[src/rtl/pattern_scan_ctrl.sv]
// Programmable serial pattern scanner with run control: one scan run per start,
// optional overlapping matches, a match counter and a stop-after-N-matches limit.
module pattern_scan_ctrl #(
    parameter int PAT_W = 4,
    parameter int CNT_W = 8
) (
    input  logic             clk,
    input  logic             rst,
    input  logic             start,
    input  logic             abort,
    input  logic [PAT_W-1:0] cfg_pattern,
    input  logic             cfg_overlap,
    input  logic [CNT_W-1:0] cfg_limit,
    input  logic             x,
    output logic             y,
    output logic             busy,
    output logic             done,
    output logic [CNT_W-1:0] match_count
);

    localparam int FW = $clog2(PAT_W + 1);
    localparam logic [FW-1:0] FILL_FULL = FW'(PAT_W);

    typedef enum logic [1:0] {S_IDLE, S_HUNT, S_HIT, S_DONE} state_t;

    state_t             state_q, state_d;
    logic [PAT_W-1:0]   win_q, win_d;
    logic [FW-1:0]      fill_q, fill_d;
    logic [CNT_W-1:0]   cnt_q, cnt_d;
    logic [PAT_W-1:0]   pat_q, pat_d;
    logic               ovl_q, ovl_d;
    logic [CNT_W-1:0]   lim_q, lim_d;

    logic               scanning;
    logic [PAT_W-1:0]   win_nxt;
    logic [FW-1:0]      fill_nxt;
    logic [CNT_W-1:0]   cnt_inc;
    logic               match;
    logic               limit_hit;

    // NOTE: sequential state uses non-blocking assignments only, so every flop
    // samples the pre-edge value of its peers regardless of statement order.
    always_ff @(posedge clk or posedge rst) begin
        if (rst) begin
            state_q <= S_IDLE;
            win_q   <= '0;
            fill_q  <= '0;
            cnt_q   <= '0;
            pat_q   <= '0;
            ovl_q   <= 1'b0;
            lim_q   <= '0;
        end else begin
            state_q <= state_d;
            win_q   <= win_d;
            fill_q  <= fill_d;
            cnt_q   <= cnt_d;
            pat_q   <= pat_d;
            ovl_q   <= ovl_d;
            lim_q   <= lim_d;
        end
    end

    // Match evaluation on the window as it will look after this edge's bit.
    always_comb begin
        scanning  = (state_q == S_HUNT) || (state_q == S_HIT);
        win_nxt   = {win_q[PAT_W-2:0], x};
        fill_nxt  = (fill_q == FILL_FULL) ? FILL_FULL : fill_q + 1'b1;
        cnt_inc   = cnt_q + 1'b1;
        match     = scanning && !abort && (fill_nxt == FILL_FULL) && (win_nxt == pat_q);
        limit_hit = match && (lim_q != '0) && (cnt_inc == lim_q);
    end

    // NOTE: every always_comb output is given a default first, so no path
    // through the block leaves a signal unassigned and no latch is inferred.
    always_comb begin
        win_d  = win_q;
        fill_d = fill_q;
        cnt_d  = cnt_q;
        pat_d  = pat_q;
        ovl_d  = ovl_q;
        lim_d  = lim_q;
        if (state_q == S_IDLE && start) begin
            pat_d  = cfg_pattern;
            ovl_d  = cfg_overlap;
            lim_d  = cfg_limit;
            win_d  = '0;
            fill_d = '0;
            cnt_d  = '0;
        end else if (scanning && !abort) begin
            win_d = win_nxt;
            if (match) begin
                // Non-overlap discards the matched bits by restarting the fill.
                fill_d = ovl_q ? FILL_FULL : '0;
                cnt_d  = cnt_inc;
            end else begin
                fill_d = fill_nxt;
            end
        end
    end

    always_comb begin
        state_d = state_q;
        case (state_q)
            S_IDLE:        if (start) state_d = S_HUNT;
            S_HUNT, S_HIT: begin
                if (abort)          state_d = S_IDLE;
                else if (limit_hit) state_d = S_DONE;
                else if (match)     state_d = S_HIT;
                else                state_d = S_HUNT;
            end
            S_DONE:        state_d = S_IDLE;
            default:       state_d = S_IDLE;
        endcase
    end

    always_comb begin
        y           = (state_q == S_HIT) || (state_q == S_DONE);
        done        = (state_q == S_DONE);
        busy        = (state_q != S_IDLE);
        match_count = cnt_q;
    end

endmodule

[config.mk]
export PLATFORM = asap7
export DESIGN_NAME = pattern_scan_ctrl
export DESIGN_NICKNAME = d
export VERILOG_FILES = /design/src/rtl/pattern_scan_ctrl.sv
export SDC_FILE = /design/constraint.sdc
export NUM_CORES = 1
export LEC_CHECK = 0
export BUFFER_PORTS_ARGS = -buffer_cell BUFx2_ASAP7_75t_R
export CORE_UTILIZATION = 62
export CORNER = BC
export CTS_CLUSTER_DIAMETER = 20
export DETAILED_ROUTE_END_ITERATION = 10
export HOLD_SLACK_MARGIN = 2.0
export PLACE_DENSITY = 0.86
export RECOVER_POWER = 100
export SKIP_LAST_GASP = 1
export SLEW_MARGIN = 5
export SYNTH_ARGS = -nofsm -noshare
export SYNTH_HDL_FRONTEND = slang
export SYNTH_SLANG_ARGS = --single-unit
export TNS_END_PERCENT = 10
[constraint.sdc]
# times in ps, capacitances in fF
create_clock -name clk -period 531 [get_ports clk]
set_input_delay 159.3 -clock clk [delete_from_list [all_inputs] [get_ports clk]]
set_output_delay 159.3 -clock clk [all_outputs]
set_load 1 [all_outputs]
==> reports/metrics.csv <==
stage;metric;value;unit
floorplanning;die_x;8.55;microns
sta;setup_viol;0;
worst_setup_path;crit_path_start_kind;flip-flop;
sta;finClkSkew;3.22;ps
sta;tns;0;ps
route;ant_nets;0;
sta;finalCritPeriodShare;0.602;
placed_design;portBuffers;28;
route;dr.pass1.iters;2;
floorplanning;die_h;8.55;microns
worst_setup_path;cp_cell_sequence;INVx1 -> BUFx2;
worst_setup_path;r2r_slack;307;ps
route;wl_per_cell;1.73;microns
worst_setup_path;path_buf_inv;2;
route;wl_m4;65;microns
sta;max_slew_margin;0.459;
floorplanning;rows;23;
sta;period_minus_slack;320;ps
clock_tree;cts_hold_buffers;0;
cells_and_area;drive_above_1_share;0.333;
clock_tree;cts_made_buffers;5;
route;drc;0;
clock_tree;cts_buffer_depth;2;
global_routing;grt_pass1_wl;815;microns
clock_tree;clkSinkCount;29;
route;drt_iter0_drc;54;
route;routed-wl-m3;246;microns
power_and_ir_drop;power.total;0.000215;W
route;wl_m2;171;microns
power_and_ir_drop;p_leak;15.3;nW
global_routing;grtUsageTotal;0.0904;
logic_synthesis;ys_seq_area_frac;0.414;
route;viasPerCell;6.70;
worst_setup_path;regToRegStartpoint;state_q[1];
worst_setup_path;cpMaxStageDelayCell;DFFASRHQNx1;
floorplanning;dieArea;73.1;sq um
sta;max_slew.worst_pin.slew;173;ps
logic_synthesis;synth_flop_cell;DFFASRHQNx1;
worst_setup_path;slowest_delay;73;ps
global_routing;grt_overflow;0;
power_and_ir_drop;ir_worst_vdd;1780;uV
logic_synthesis;netlist-cell-type-count;34;
logic_synthesis;syn_area_per_cell;0.143;sq um
worst_setup_path;worstPathArrival;161;ps
placed_design;dp_hpwl;377;microns
route;dr_total_vias;1915;
logic_synthesis;ys_ff_latch;29;
worst_setup_path;criticalPathCategory;flip-flop to output port;
clock_tree;cts_tree;done;
sta;fmax;3130;MHz
worst_setup_path;cp-end-kind;output port;
cells_and_area;nets;257;
placed_design;gp_congestion;0.522;
cells_and_area;synthToLayoutAreaGrowth;15.2;%
clock_tree;clkTransAtPathRegs;22;ps
worst_setup_path;cpLargestDelayFamily;flip-flops;
sta;drv_slew;0;
route;detail_route.wirelength;494;microns
clock_tree;clkLatencyLatePin;37;ps
clock_tree;postCtsSetupBuffers;0;
sta;hold_violations;0;
cells_and_area;stdcell_count;286;
clock_tree;ctsResizeCount;0;
hold_path;hold_path.startpoint;win_q[0];
clock_tree;h-tree-depth;2;
sta;rsz0062_at_grt;no;
global_routing;grt_max_degree;30;
status;status;finished, final reports clean;
worst_setup_path;critPathMaxFanout;12;
floorplanning;initial_core_util;0.660;
hold_path;hp-class;flip-flop to flip-flop;
placed_design;dp.cells;278;
worst_setup_path;cp-startpoint;match_count[0];
logic_synthesis;syn-cell-area;26.6;sq um
cells_and_area;diodes;0;
logic_synthesis;synth-async-reset-ratio;1.00;
worst_setup_path;crit_required;372;ps
clock_tree;root_buffer;BUFx2;
logic_synthesis;yosysWarningCount;1;
power_and_ir_drop;p_per_area;7010;nW/um^2
run;max_cap_violations;0;
floorplanning;coreArea;40.2;sq um
global_routing;grt_pass1_vias;1776;
logic_synthesis;syn_inst;186;
floorplanning;pin_count;29;
final cells by class:
class,instances,area (sq um)
Multi-Input combinational cell,126,13.4
Sequential cell,29,11.0
Tie cell,29,1.27
Fill cell,211,9.62
Clock buffer,7,0.612
Inverter,20,0.875
Timing Repair Buffer,28,2.04
Tap cell,46,1.34
Clock inverter,1,0.0729
report_power, final:
part,switching (W),total (W),internal [W]
clock network,0.0000296,0.0000540,0.0000244
registers,0.0000173,0.0000957,0.0000784
logic,0.0000278,0.0000649,0.0000371
total,0.0000746,0.000215,0.000140
stage by stage:
step                setup WS (ps)  hold slack [ps]  cell area, sq um  utilization
floorplan                     246             40.6              27.8            -
detailed placement            225             43.4              30.2        0.750
finish                        211             40.4              30.6        0.761
CTS                           213             39.9              30.9        0.767
global route                  206             41.4              30.6        0.761
global placement              228             42.0              30.2        0.750
routing by layer:
metal	share of wire	global-route usage
M7	0	0
M6	0	0
M5	0.020	0.0174
M4	0.13	0.0408
M3	0.50	0.183
M2	0.35	0.203
layout by cell type (no fill, tap or decap), types with 4 or more instances in the layout:
cell         synthesis  final
TIEHIx1              1     29
OAI21x1              7      7
OA211x2              5      5
DFFASRHQNx1         29     29
AND3x1               8      8
XNOR2x2              8      8
NAND2x1             15     16
OA21x2              20     20
NOR2x1               7      7
AND2x2               4      4
AO21x1              12     12
BUFx2                4     34
INVx1               19     20
AO32x1               4      4
OR3x1               13     13
cell usage after synthesis, types with 2 or more instances:
cell type,n,area (sq um)
AND4x1,2,0.204
NAND2x2,2,0.292
OR2x2,2,0.175
OAI21x1,7,0.816
OA21x2,20,2.04
NAND2x1,15,1.31
OA211x2,5,0.583
AO21x1,12,1.05
AOI21x1,2,0.233
DFFASRHQNx1,29,11.0
BUFx3,3,0.262
AND3x1,8,0.700
BUFx6f,3,0.437
AO32x1,4,0.467
OR4x1,2,0.204
NOR2x1,7,0.612
OR3x1,13,1.14
XOR2x2,2,0.321
AND2x2,4,0.350
BUFx2,4,0.292
INVx1,19,0.831
XNOR2x2,8,1.28
AOI22x1,2,0.292
worst register-to-register path: stages (launching register included):
cell         delay (ps)
DFFASRHQNx1          64
XOR2x1               28
AND4x1               34
NAND2x1              21
INVx1                30
AND3x1               23
AO21x2               12
kinds of logic after synthesis:
family / after synthesis / share of synthesized area
buffers and inverters: 30 / 0.0713
flip-flops: 29 / 0.414
other: 1 / 0.00165
AO/OA/AOI/OAI: 55 / 0.227
XOR/XNOR: 12 / 0.0735
AND/OR/NAND/NOR: 59 / 0.213
registers in the layout (all words and copies together) (netlist names):
name         flops
lim_q            8
state_q          2
pat_q            4
ovl_q            1
fill_q           3
win_q            3
match_count      8
path summary, 6_finish.rpt:
check / end / cells past startpoint
setup / recovery: match_count[0] / 2
hold / removal: win_q[1] / 1
setup reg to reg: match_count[6] / 6
hold reg to reg: win_q[1] / 1
max in group asynchronous: match_count[6] / 2
min in group asynchronous: lim_q[1] / 2
No activity file was read; power rests on OpenSTA's default activity.
